**src/rtl/control_unit_if.sv**
```systemverilog
// control_unit_if: handshake / status bundle between control_unit and data_path.
//   master : control_unit side (drives enables, busy, done, iter_cnt)
//   slave  : data_path / environment side (drives start, output8)
//   Signals: start, output8[WIDTH], Enable3, Enable7, Enable9, Enable10,
//            busy, done, iter_cnt[CNT_W]; with CONTROL_UNIT_ABORT_EN also
//            abort (to controller) and aborted (from controller).
interface control_unit_if #(
  parameter int WIDTH = 32,
  parameter int ITER  = 8
);
  localparam int CNT_W = $clog2(ITER + 1);

  logic             start;
  logic [WIDTH-1:0] output8;
  logic             Enable3;
  logic             Enable7;
  logic             Enable9;
  logic             Enable10;
  logic             busy;
  logic             done;
  logic [CNT_W-1:0] iter_cnt;
`ifdef CONTROL_UNIT_ABORT_EN
  logic             abort;
  logic             aborted;

  modport master (input start, output8, abort,
                  output Enable3, Enable7, Enable9, Enable10, busy, done, iter_cnt, aborted);
  modport slave  (output start, output8, abort,
                  input Enable3, Enable7, Enable9, Enable10, busy, done, iter_cnt, aborted);
`else
  modport master (input start, output8,
                  output Enable3, Enable7, Enable9, Enable10, busy, done, iter_cnt);
  modport slave  (output start, output8,
                  input Enable3, Enable7, Enable9, Enable10, busy, done, iter_cnt);
`endif
endinterface

```
**src/rtl/control_unit.sv**
```systemverilog
// control_unit: ASM controller sequencing data_path enables.
//   IDLE -> LOAD (Enable3/7) -> COMPUTE (Enable9, up to ITER cycles, exits
//   early when output8==0) -> WRITE (Enable10) -> DONE (done pulse) -> IDLE.
// Ports: clk, rst_n (async, active low), bus (control_unit_if.master).
// Params: WIDTH (output8 width), ITER (max COMPUTE cycles, 1..65535);
//   must match the parameters of the connected interface.
// Option: CONTROL_UNIT_ABORT_EN adds bus.abort (jump to DONE from
//   LOAD/COMPUTE/WRITE) and the sticky bus.aborted flag.
module control_unit #(
  parameter int WIDTH = 32,
  parameter int ITER  = 8
) (
  input logic            clk,
  input logic            rst_n,
  control_unit_if.master bus
);
  localparam int CNT_W = $clog2(ITER + 1);
  localparam logic [CNT_W-1:0] ITER_C = CNT_W'(ITER);

  typedef enum logic [2:0] {IDLE, LOAD, COMPUTE, WRITE, DONE} state_t;

  typedef struct packed {
    logic e3, e7, e9, e10, busy, done;
  } outs_t;

  // Outputs are registered from the state being entered, so each one is
  // high exactly for the cycles spent in its state.
  function automatic outs_t dec(state_t s);
    outs_t o;
    o = '0;
    case (s)
      LOAD:    begin o.e3 = 1'b1; o.e7 = 1'b1; o.busy = 1'b1; end
      COMPUTE: begin o.e9 = 1'b1; o.busy = 1'b1; end
      WRITE:   begin o.e10 = 1'b1; o.busy = 1'b1; end
      DONE:    o.done = 1'b1;
      default: o = '0;
    endcase
    return o;
  endfunction

  state_t           state;
  outs_t            o;
  logic [CNT_W-1:0] cnt;
  logic             abort_i;
  logic             last;

`ifdef CONTROL_UNIT_ABORT_EN
  assign abort_i = bus.abort;
`else
  assign abort_i = 1'b0;
`endif

  assign last = ((cnt + 1'b1) == ITER_C) || (bus.output8 == '0);

  always_ff @(posedge clk or negedge rst_n) begin
    if (!rst_n) begin
      state <= IDLE;
      o     <= '0;
      cnt   <= '0;
    end else begin
      case (state)
        IDLE: begin
          if (bus.start) begin
            state <= LOAD;
            o     <= dec(LOAD);
            cnt   <= '0;
          end else begin
            state <= IDLE;
            o     <= dec(IDLE);
          end
        end
        LOAD: begin
          state <= abort_i ? DONE : COMPUTE;
          o     <= dec(abort_i ? DONE : COMPUTE);
        end
        COMPUTE: begin
          // counter advances on the exit edge too, so iter_cnt equals the
          // number of COMPUTE cycles actually spent
          cnt <= cnt + 1'b1;
          if (abort_i) begin
            state <= DONE;
            o     <= dec(DONE);
          end else if (last) begin
            state <= WRITE;
            o     <= dec(WRITE);
          end else begin
            state <= COMPUTE;
            o     <= dec(COMPUTE);
          end
        end
        WRITE: begin
          state <= DONE;
          o     <= dec(DONE);
        end
        DONE: begin
          state <= IDLE;
          o     <= dec(IDLE);
        end
        default: begin
          state <= IDLE;
          o     <= dec(IDLE);
        end
      endcase
    end
  end

`ifdef CONTROL_UNIT_ABORT_EN
  logic aborted_q;
  always_ff @(posedge clk or negedge rst_n) begin
    if (!rst_n)
      aborted_q <= 1'b0;
    else if (state == IDLE && bus.start)
      aborted_q <= 1'b0;
    else if (abort_i && (state == LOAD || state == COMPUTE || state == WRITE))
      aborted_q <= 1'b1;
  end
  assign bus.aborted = aborted_q;
`endif

  assign bus.Enable3  = o.e3;
  assign bus.Enable7  = o.e7;
  assign bus.Enable9  = o.e9;
  assign bus.Enable10 = o.e10;
  assign bus.busy     = o.busy;
  assign bus.done     = o.done;
  assign bus.iter_cnt = cnt;
endmodule

```
**src/flat_wrapper.sv**
```systemverilog
// flat-port wrapper written by rule: the top's interface ports become plain ports
module control_unit_flat 
#(
  parameter int WIDTH = 32,
  parameter int ITER  = 8
)
  (clk, rst_n, bus_start, bus_output8, bus_Enable3, bus_Enable7, bus_Enable9, bus_Enable10, bus_busy, bus_done, bus_iter_cnt);
  control_unit_if #(.WIDTH(WIDTH), .ITER(ITER)) bus_i ();
  input logic clk;
  input logic rst_n;
  input wire logic [$bits(bus_i.start)-1:0] bus_start;
  input wire logic [$bits(bus_i.output8)-1:0] bus_output8;
  output wire logic [$bits(bus_i.Enable3)-1:0] bus_Enable3;
  output wire logic [$bits(bus_i.Enable7)-1:0] bus_Enable7;
  output wire logic [$bits(bus_i.Enable9)-1:0] bus_Enable9;
  output wire logic [$bits(bus_i.Enable10)-1:0] bus_Enable10;
  output wire logic [$bits(bus_i.busy)-1:0] bus_busy;
  output wire logic [$bits(bus_i.done)-1:0] bus_done;
  output wire logic [$bits(bus_i.iter_cnt)-1:0] bus_iter_cnt;
  assign bus_i.start = bus_start;
  assign bus_i.output8 = bus_output8;
  assign bus_Enable3 = bus_i.Enable3;
  assign bus_Enable7 = bus_i.Enable7;
  assign bus_Enable9 = bus_i.Enable9;
  assign bus_Enable10 = bus_i.Enable10;
  assign bus_busy = bus_i.busy;
  assign bus_done = bus_i.done;
  assign bus_iter_cnt = bus_i.iter_cnt;
  control_unit #(.WIDTH(WIDTH), .ITER(ITER)) u_core (.clk(clk), .rst_n(rst_n), .bus(bus_i));
endmodule
```
**config.mk**
```make
export PLATFORM = asap7
export DESIGN_NAME = control_unit_flat
export DESIGN_NICKNAME = d
export VERILOG_FILES = /design/src/rtl/control_unit_if.sv /design/src/rtl/control_unit.sv /design/src/flat_wrapper.sv
export SDC_FILE = /design/constraint.sdc
export NUM_CORES = 1
export LEC_CHECK = 0
export ABC_AREA = 1
export BUFFER_PORTS_ARGS = -buffer_cell BUFx2_ASAP7_75t_R
export CORE_MARGIN = 1.5
export CORE_UTILIZATION = 25
export CORNER = BC
export DETAILED_ROUTE_END_ITERATION = 6
export HOLD_SLACK_MARGIN = 15.0
export SETUP_SLACK_MARGIN = 20.0
export SLEW_MARGIN = 10
export SYNTH_ARGS = -nofsm -noshare
export SYNTH_HDL_FRONTEND = slang
export SYNTH_SLANG_ARGS = --single-unit
```
**constraint.sdc**
```tcl
# times in ps, capacitances in fF
create_clock -name clk -period 394 [get_ports clk]
set_input_delay 98.5 -clock clk [delete_from_list [all_inputs] [get_ports clk]]
set_output_delay 98.5 -clock clk [all_outputs]
set_load 1 [all_outputs]
```
==> impl_metrics.tcl, run 1 <==
set metrics [dict create \
    r2r-end "u_core.bus.iter_cnt[1]" \
    yosysMostFrequentCell "NOR2x1" \
    slew_headroom_pct 89.0 \
    clock_sinks 11 \
    n_antenna_cell 0 \
    synth.avg_cell_area_sq_um 0.127 \
    grt_pass1_vias 868 \
    timing.reg2reg.setup_slack_ps 247 \
    holdCritPathClass "register to register" \
    holdPathEnd "u_core.bus.iter_cnt[3]" \
    nets 178 \
    avgRoutedWirePerCell_um 1.16 \
    setup_viol 0 \
    clock_latency_ps 29 \
    num_vias 804 \
    r2r-start "u_core.bus.done" \
    synth_common_cells "NOR2x1, NAND2x1, DFFASRHQNx1, INVx1, OAI21x1" \
    arrival_ps 117 \
    instances_no_fill 188 \
    max_freq_ghz 4.65 \
    grt_use_total_pct 3.23 \
    cts_tree "built" \
    core_sq_um 40.6 \
    routed.top_layer "M5" \
    async_reset_ff_share_pct 100 \
    postRouteAntennaNets 0 \
    numPortBuffers 44 \
    synthFlopType "DFFASRHQNx1" \
    grt_max_degree 12 \
    dp_hpwl_um 213 \
    die_area_sq_um 91.6 \
    dp.cells 184 \
    yosys.area.top_type_share_pct 38.6 \
    rsz0062_at_grt "false" \
    synth-seq-cells 11 \
    slew_viol_final 0 \
    post_dp_cell_area_sq_um 15.7 \
    cts_hold_buf 0 \
    dr.first_iter.drc_count 1 \
    clk_pin_slew_ps 15 \
    fin_ws_ps 179 \
    postLayoutCellArea_sq_um 16.0 \
    power.density_mw_per_mm2 12700 \
    yosysUniqueCellTypes 18 \
    wl_m3_um 82 \
    pwr-share-comb_pct 53.7 \
    period_needed_ps 215 \
    ff_latch_area_sq_um 4.17 \
    start_util_pct 26.6 \
    critPathMaxFanout 3 \
    crit_type "register to output port" \
    switchingPower_mw 0.0823 \
    std_cell_rows 23 \
    post_cts_resized 0 \
    pre_cts_ws_ps 203 \
    hold_depth 1 \
    wl_m4_um 52 \
    worstMarginPinSlew_ps 35.3 \
    ys_warn_count 1 \
    yosys-top-cells-area "DFFASRHQNx1, NOR2x1, NAND2x1" \
    die_h_um 9.57 \
    internal_power_mw 0.121 \
    drive_above_1_share_pct 43.7 \
    synth_area_sq_um 10.8 \
    wl_m2_um 80 \
    cts_buffers 3 \
    io_pins 45 \
    grt_pass1_wl_um 376 \
    clockPowerShare_pct 13.4 \
    fin_util_pct 39.5 \
    fillers 227 \
    synthCells 85 \
    die_x_um 9.57 \
    multi_input_area_sq_um 5.73 \
    power_mw 0.203 \
    fin_skew_ps 1.50 \
    leakagePower_nw 7.74 \
    hp-start "u_core.bus.iter_cnt[3]" \
    worst-r2r-cell-count 4 \
    finalSetupTns_ps 0 \
    clockBufferDepth 2 \
    min_period_over_period_pct 54.6 \
    hold_viol 0 \
    p_sw_share_pct 40.4 \
    finalWeightedCongestion 0.510 \
    drtPass1Iterations 2 \
    seq_area_frac_synth_pct 38.6 \
    maxCapViolCount 0 \
    cts_htree_levels 1 \
    cp-end-kind "output port" \
    cp.required_ps 296 \
    postCtsSetupBuffers 0 \
    syn_to_final_growth_pct 48.2 \
    grt_overflow_total 0 \
    drc 0 \
    vdd_ir_drop_max_mv 2.86 \
    status "complete, no violations" \
    p_seq_share_pct 32.9 \
    routed_wl_um 218 \
    vias_per_cell 4.28 \
    timing.hold.ws_ps 41.4 \
    start_kind "register" \
    yosys.area.top_type "DFFASRHQNx1" \
    cts_root_buf "BUFx2" \
]
## placed cells by master (no fill, tap or decap), types with 3 or more instances in the layout
cell	Yosys	layout
NOR2x2	3	3
OAI21x1	4	4
DFFASRHQNx1	11	11
TIEHIx1	1	11
AOI21x1	3	3
BUFx2	1	48
NAND2x1	15	15
NOR2x1	21	21
INVx1	11	11
## registers in the layout (all words and copies together), names as in the netlist
name                 count
u_core.bus.busy          1
u_core.bus.done          1
u_core.bus.Enable9       1
u_core.bus.Enable10      1
u_core.bus.Enable3       1
u_core.state             2
u_core.bus.iter_cnt      4
## area by class of cell
type	count	share of cell area, %
clock buffer	4	1.82
tie	11	3.01
timing repair buffer	44	20.0
tap	46	8.38
inverter	15	4.92
sequential	11	26.0
multi-input combinational	57	35.8
## worst max-delay path: stages, from the launching register on
cell         delay, ps
DFFASRHQNx1         53
INVx1               17
BUFx2               17
## cells by family after synthesis
kind of cell | count (synthesis) | synth area share (%)
other cells | 1 | 0.405
flops | 11 | 38.6
buf+inv | 16 | 7.96
compound gates | 10 | 10.1
simple gates | 47 | 42.9
## routing by layer
| layer | vias to the layer above | GRT usage [%] |
|---|---|---|
| M4 | 8 | 3.88 |
| M7 | - | 0 |
| M3 | 54 | 5.21 |
| M6 | 0 | 0 |
| M2 | 388 | 6.29 |
| M1 | 354 | - |
| M5 | 0 | 0.757 |
## power by group through the flow
stage / logic, mW / registers [mW] / clock network [mW]
after CTS: 0.111 / 0.0672 / 0.0277
after global placement: 0.110 / 0.0676 / 0
after global routing: 0.116 / 0.0680 / 0.0294
after floorplan: 0.0842 / 0.0669 / 0
final: 0.109 / 0.0670 / 0.0273
after detailed placement: 0.111 / 0.0682 / 0
## worst max path at each step
stage / slack (ps) / start / cells past startpoint / endpoint
after floorplan: 220 / bus_output8[3] / 6 / u_core.state[0]
after global placement: 204 / bus_output8[3] / 7 / u_core.state[0]
after detailed placement: 203 / bus_output8[3] / 7 / u_core.state[0]
after CTS: 178 / u_core.bus.iter_cnt[0] / 2 / bus_iter_cnt[0]
after global routing: 175 / u_core.bus.iter_cnt[0] / 2 / bus_iter_cnt[0]
final: 179 / u_core.bus.iter_cnt[0] / 2 / bus_iter_cnt[0]
Note: power is estimated with default switching activity, not from simulation.
==> run 2, diff against run 1 <==
Clock period 394 ps to 220 ps, I/O delays scaled along.
==> impl_metrics.tcl, run 2 (synthesis results as in run 1) <==
set metrics [dict create \
    status "complete, no violations" \
    clock_sinks 11 \
    start_util_pct 26.6 \
    final_cell_mix "BUFx2, NOR2x1, NAND2x1" \
    vdd_ir_drop_max_mv 4.79 \
    clock_latency_ps 29 \
    period_needed_ps 171 \
    fin_ws_ps 48.8 \
    rsz0062_at_grt "false" \
    arrival_ps 116 \
    drtPass1Iterations 1 \
    worst-r2r-cell-count 4 \
    final_common_cell "BUFx2" \
    internal_power_mw 0.217 \
    finalSetupTns_ps 0 \
    largest_register_ff_count 4 \
    cts_tree "built" \
    dp.cells 184 \
    finalWeightedCongestion 0.510 \
    postRouteAntennaNets 0 \
    std_cell_rows 23 \
    drive_above_1_share_pct 43.7 \
    pre_cts_ws_ps 72.6 \
    syn_to_final_growth_pct 48.2 \
    grt_overflow_total 0 \
    cp-end-kind "output port" \
    p_sw_share_pct 40.6 \
    hold_viol 0 \
    grt_pass1_vias 837 \
    die_x_um 9.57 \
    postCtsSetupBuffers 0 \
    r2r-start "u_core.bus.done" \
    cp_slowest_cell "DFFASRHQNx1" \
    fin_skew_ps 1.72 \
    cp_top_family "flip-flops" \
    min_period_over_period_pct 77.8 \
    timing.reg2reg.setup_slack_ps 72 \
    start_kind "register" \
    cts_htree_levels 1 \
    routed_wl_um 229 \
    grt_max_degree 12 \
    post_cts_resized 0 \
    r2r-end "u_core.bus.iter_cnt[1]" \
    crit_type "register to output port" \
    clockPowerShare_pct 13.4 \
    numPortBuffers 44 \
    io_pins 45 \
    timing.hold.ws_ps 25.3 \
    switchingPower_mw 0.148 \
    max_freq_ghz 5.84 \
    cts_buffers 3 \
    critPathMaxFanout 3 \
    slew_headroom_pct 88.9 \
    die_area_sq_um 91.6 \
    leakagePower_nw 7.74 \
    n_antenna_cell 0 \
    cp.required_ps 165 \
    grt_use_total_pct 3.35 \
    cts_root_buf "BUFx2" \
    power_mw 0.365 \
    pwr-share-comb_pct 53.7 \
    clockBufferDepth 2 \
    cts_hold_buf 0 \
    crit_buf_inv 2 \
    nets 178 \
    p_seq_share_pct 32.9 \
    dp_hpwl_um 215 \
    power.density_mw_per_mm2 22800 \
    cp_slowest_stage_delay_ps 53 \
    maxCapViolCount 0 \
    clk_pin_slew_ps 15 \
    setup_viol 0 \
    avgRoutedWirePerCell_um 1.22 \
    drc 0 \
    core_sq_um 40.6 \
    dr.first_iter.drc_count 0 \
    path_cells "INVx1 -> BUFx2" \
    num_vias 850 \
    die_h_um 9.57 \
    grt_pass1_wl_um 385 \
    vias_per_cell 4.52 \
    instances_no_fill 188 \
    slew_viol_final 0 \
    holdCritPathClass "input pin to asynchronous set/reset pin" \
    worstMarginPinSlew_ps 35.7 \
]
## run 2: how the worst max path moves through the flow
stage / from / endpoint / slack, ps / cells past startpoint
finish: u_core.bus.iter_cnt[0] / bus_iter_cnt[0] / 49 / 2
floorplan: u_core.bus.done / u_core.bus.iter_cnt[1] / 82 / 4
global route: u_core.bus.iter_cnt[0] / bus_iter_cnt[0] / 44 / 2
global placement: bus_output8[3] / u_core.state[0] / 74 / 7
detailed placement: bus_output8[3] / u_core.state[0] / 73 / 7
CTS: u_core.bus.iter_cnt[0] / bus_iter_cnt[0] / 48 / 2
## run 2: routing by layer
layer	routed length (um)	vias to the layer above	part of all wire (%)	track usage [%]
M7	0	-	0	0
M6	0	0	0	0
M2	84	425	37	6.57
M3	86	60	38	5.24
M5	6	0	2.6	1.04
M1	-	354	-	-
M4	52	11	23	3.97
## run 2: area by class of cell
cell class,instances,area (sq um)
clock buffers,4,0.292
fillers,211,24.6
inverters,15,0.787
multi-input cells,57,5.73
flip-flops and latches,11,4.17
well taps,46,1.34
tie cells,11,0.481
repair buffers,44,3.21
## run 2: power groups by stage
stage	sequential (mW)	combinational (mW)	clock (mW)
5_1_grt	0.122	0.208	0.0532
4_1_cts	0.120	0.199	0.0503
3_3_place_gp	0.121	0.197	0
3_5_place_dp	0.122	0.199	0
6_report	0.120	0.196	0.0488
2_1_floorplan	0.120	0.151	0
## run 2: through the flow
stage               instance area, sq um  utilization [%]
floorplan                           11.2                -
global placement                    15.7             38.7
detailed placement                  15.7             38.7
CTS                                 16.0             39.5
global route                        16.0             39.5
finish                              16.0             39.5
==> run 3, diff against run 2 <==
Clock period 220 ps to 160 ps, I/O delays scaled along.
==> impl_metrics.tcl, run 3 (synthesis results as in run 1) <==
set metrics [dict create \
    instances_no_fill 202 \
    max_freq_ghz 6.77 \
    dr.first_iter.drc_count 1 \
    clk_pin_slew_ps 15 \
    dp.cells 184 \
    slew_headroom_pct 88.6 \
    vias_per_cell 4.28 \
    r2r-start "u_core.bus.done" \
    status "complete, no violations" \
    period_needed_ps 148 \
    grt_max_degree 12 \
    pwr-share-comb_pct 62.3 \
    start_util_pct 26.6 \
    cts_htree_levels 1 \
    leakagePower_nw 9.41 \
    io_pins 45 \
    syn_to_final_growth_pct 62.3 \
    start_kind "register" \
    clock_sinks 11 \
    routed_wl_um 240 \
    finalWeightedCongestion 0.512 \
    cts_buffers 3 \
    grt_pass1_wl_um 385 \
    nets 192 \
    fin_skew_ps 1.71 \
    cts_tree "built" \
    slew_viol_final 0 \
    std_cell_rows 23 \
    cp.required_ps 120 \
    clockPowerShare_pct 11.2 \
    num_vias 864 \
    min_period_over_period_pct 92.3 \
    die_area_sq_um 91.6 \
    r2r-end "u_core.bus.iter_cnt[1]" \
    power.density_mw_per_mm2 34300 \
    fin_ws_ps 12.3 \
    final_cell_mix "BUFx2, NOR2x1, BUFx3" \
    switchingPower_mw 0.227 \
    maxCapViolCount 0 \
    internal_power_mw 0.374 \
    grt_overflow_total 0 \
    finalSetupTns_ps 0 \
    grt_use_total_pct 3.30 \
    wl_m3_um 95 \
    drtPass1Iterations 2 \
    power_mw 0.601 \
    die_h_um 9.57 \
    arrival_ps 108 \
    wl_m2_um 87 \
    worst-r2r-cell-count 4 \
    p_seq_share_pct 26.5 \
    p_sw_share_pct 37.8 \
    pre_cts_ws_ps 15.5 \
    hold_viol 0 \
    cp-end-kind "output port" \
    fillers 217 \
    numPortBuffers 44 \
    dp_hpwl_um 209 \
    final_common_cell "BUFx2" \
    rsz0062_at_grt "true" \
    critPathMaxFanout 4 \
    path_cells "INVx1 -> BUFx3" \
    grt_pass1_vias 914 \
    setup_viol 0 \
    drc 0 \
    wl_m4_um 54 \
    clockBufferDepth 2 \
    vdd_ir_drop_max_mv 7.84 \
    timing.reg2reg.setup_slack_ps 13 \
    holdCritPathClass "input pin to asynchronous set/reset pin" \
    cp_slowest_stage_delay_ps 54 \
    cts_root_buf "BUFx2" \
    largest_register_ff_count 4 \
    avgRoutedWirePerCell_um 1.19 \
    core_sq_um 40.6 \
    die_x_um 9.57 \
    worstMarginPinSlew_ps 36.3 \
    crit_type "register to output port" \
    postRouteAntennaNets 0 \
    cp_slowest_cell "DFFASRHQNx1" \
    n_antenna_cell 0 \
    timing.hold.ws_ps 21.5 \
    clock_latency_ps 29 \
    drive_above_1_share_pct 50.0 \
]
-- run 3: changes by cell type in the layout (fill, tap and decap cells not counted), sizes merged --
cell  delta
BUF     +14
-- run 3: routing by layer --
layer	global-route usage [%]	share of wire, %	up-vias
M7	0	0	-
M4	4.11	23	6
M1	-	-	382
M5	0.709	0.83	0
M3	6.04	40	57
M2	5.55	36	419
M6	0	0	0
-- run 3: worst max path at each step --
stage                         start                endpoint  slack, ps  cells after the start
finish              u_core.bus.done                bus_done         12                      2
global route        u_core.bus.done                bus_done         10                      2
detailed placement  u_core.bus.done  u_core.bus.iter_cnt[1]         16                      4
global placement    u_core.bus.done  u_core.bus.iter_cnt[1]         19                      4
floorplan           u_core.bus.done  u_core.bus.iter_cnt[1]         22                      4
CTS                 u_core.bus.done                bus_done         13                      2
-- run 3: power groups by stage --
stage	sequential [mW]	combinational, mW	clock [mW]
2_1_floorplan	0.165	0.207	0
6_report	0.159	0.374	0.0674
5_1_grt	0.161	0.389	0.0714
3_5_place_dp	0.167	0.273	0
3_3_place_gp	0.167	0.272	0
4_1_cts	0.158	0.340	0.0676
-- run 3: area by class of cell --
class                           instances  area, sq um  share of cell area (%)
Clock buffer                            4        0.292                    1.66
Inverter                               15        0.802                    4.57
Multi-Input combinational cell         57         5.90                    33.7
Sequential cell                        11         4.17                    23.8
Tap cell                               46         1.34                    7.65
Tie cell                               11        0.481                    2.74
Timing Repair Buffer                   58         4.55                    25.9
-- run 3: per-stage QoR --
step / util (%) / area, sq um
floorplan: - / 11.2
global placement: 38.7 / 15.7
detailed placement: 38.7 / 15.7
CTS: 41.9 / 17.0
global route: 43.2 / 17.5
finish: 43.2 / 17.5
-- run 3: worst max-delay path: cells and delay by family, from the launching register on --
family,cells,cell delay [ps]
buffers and inverters,2,25
flip-flops,1,54
-- run 3: what timing repair did --
action                                 CTS  global route
hold buffers                             1             0
setup buffers                           10             3
resized for setup                        2             8
pin swaps                                1             1
setup endpoints to repair                8            10
endpoints found under the hold margin   11             0
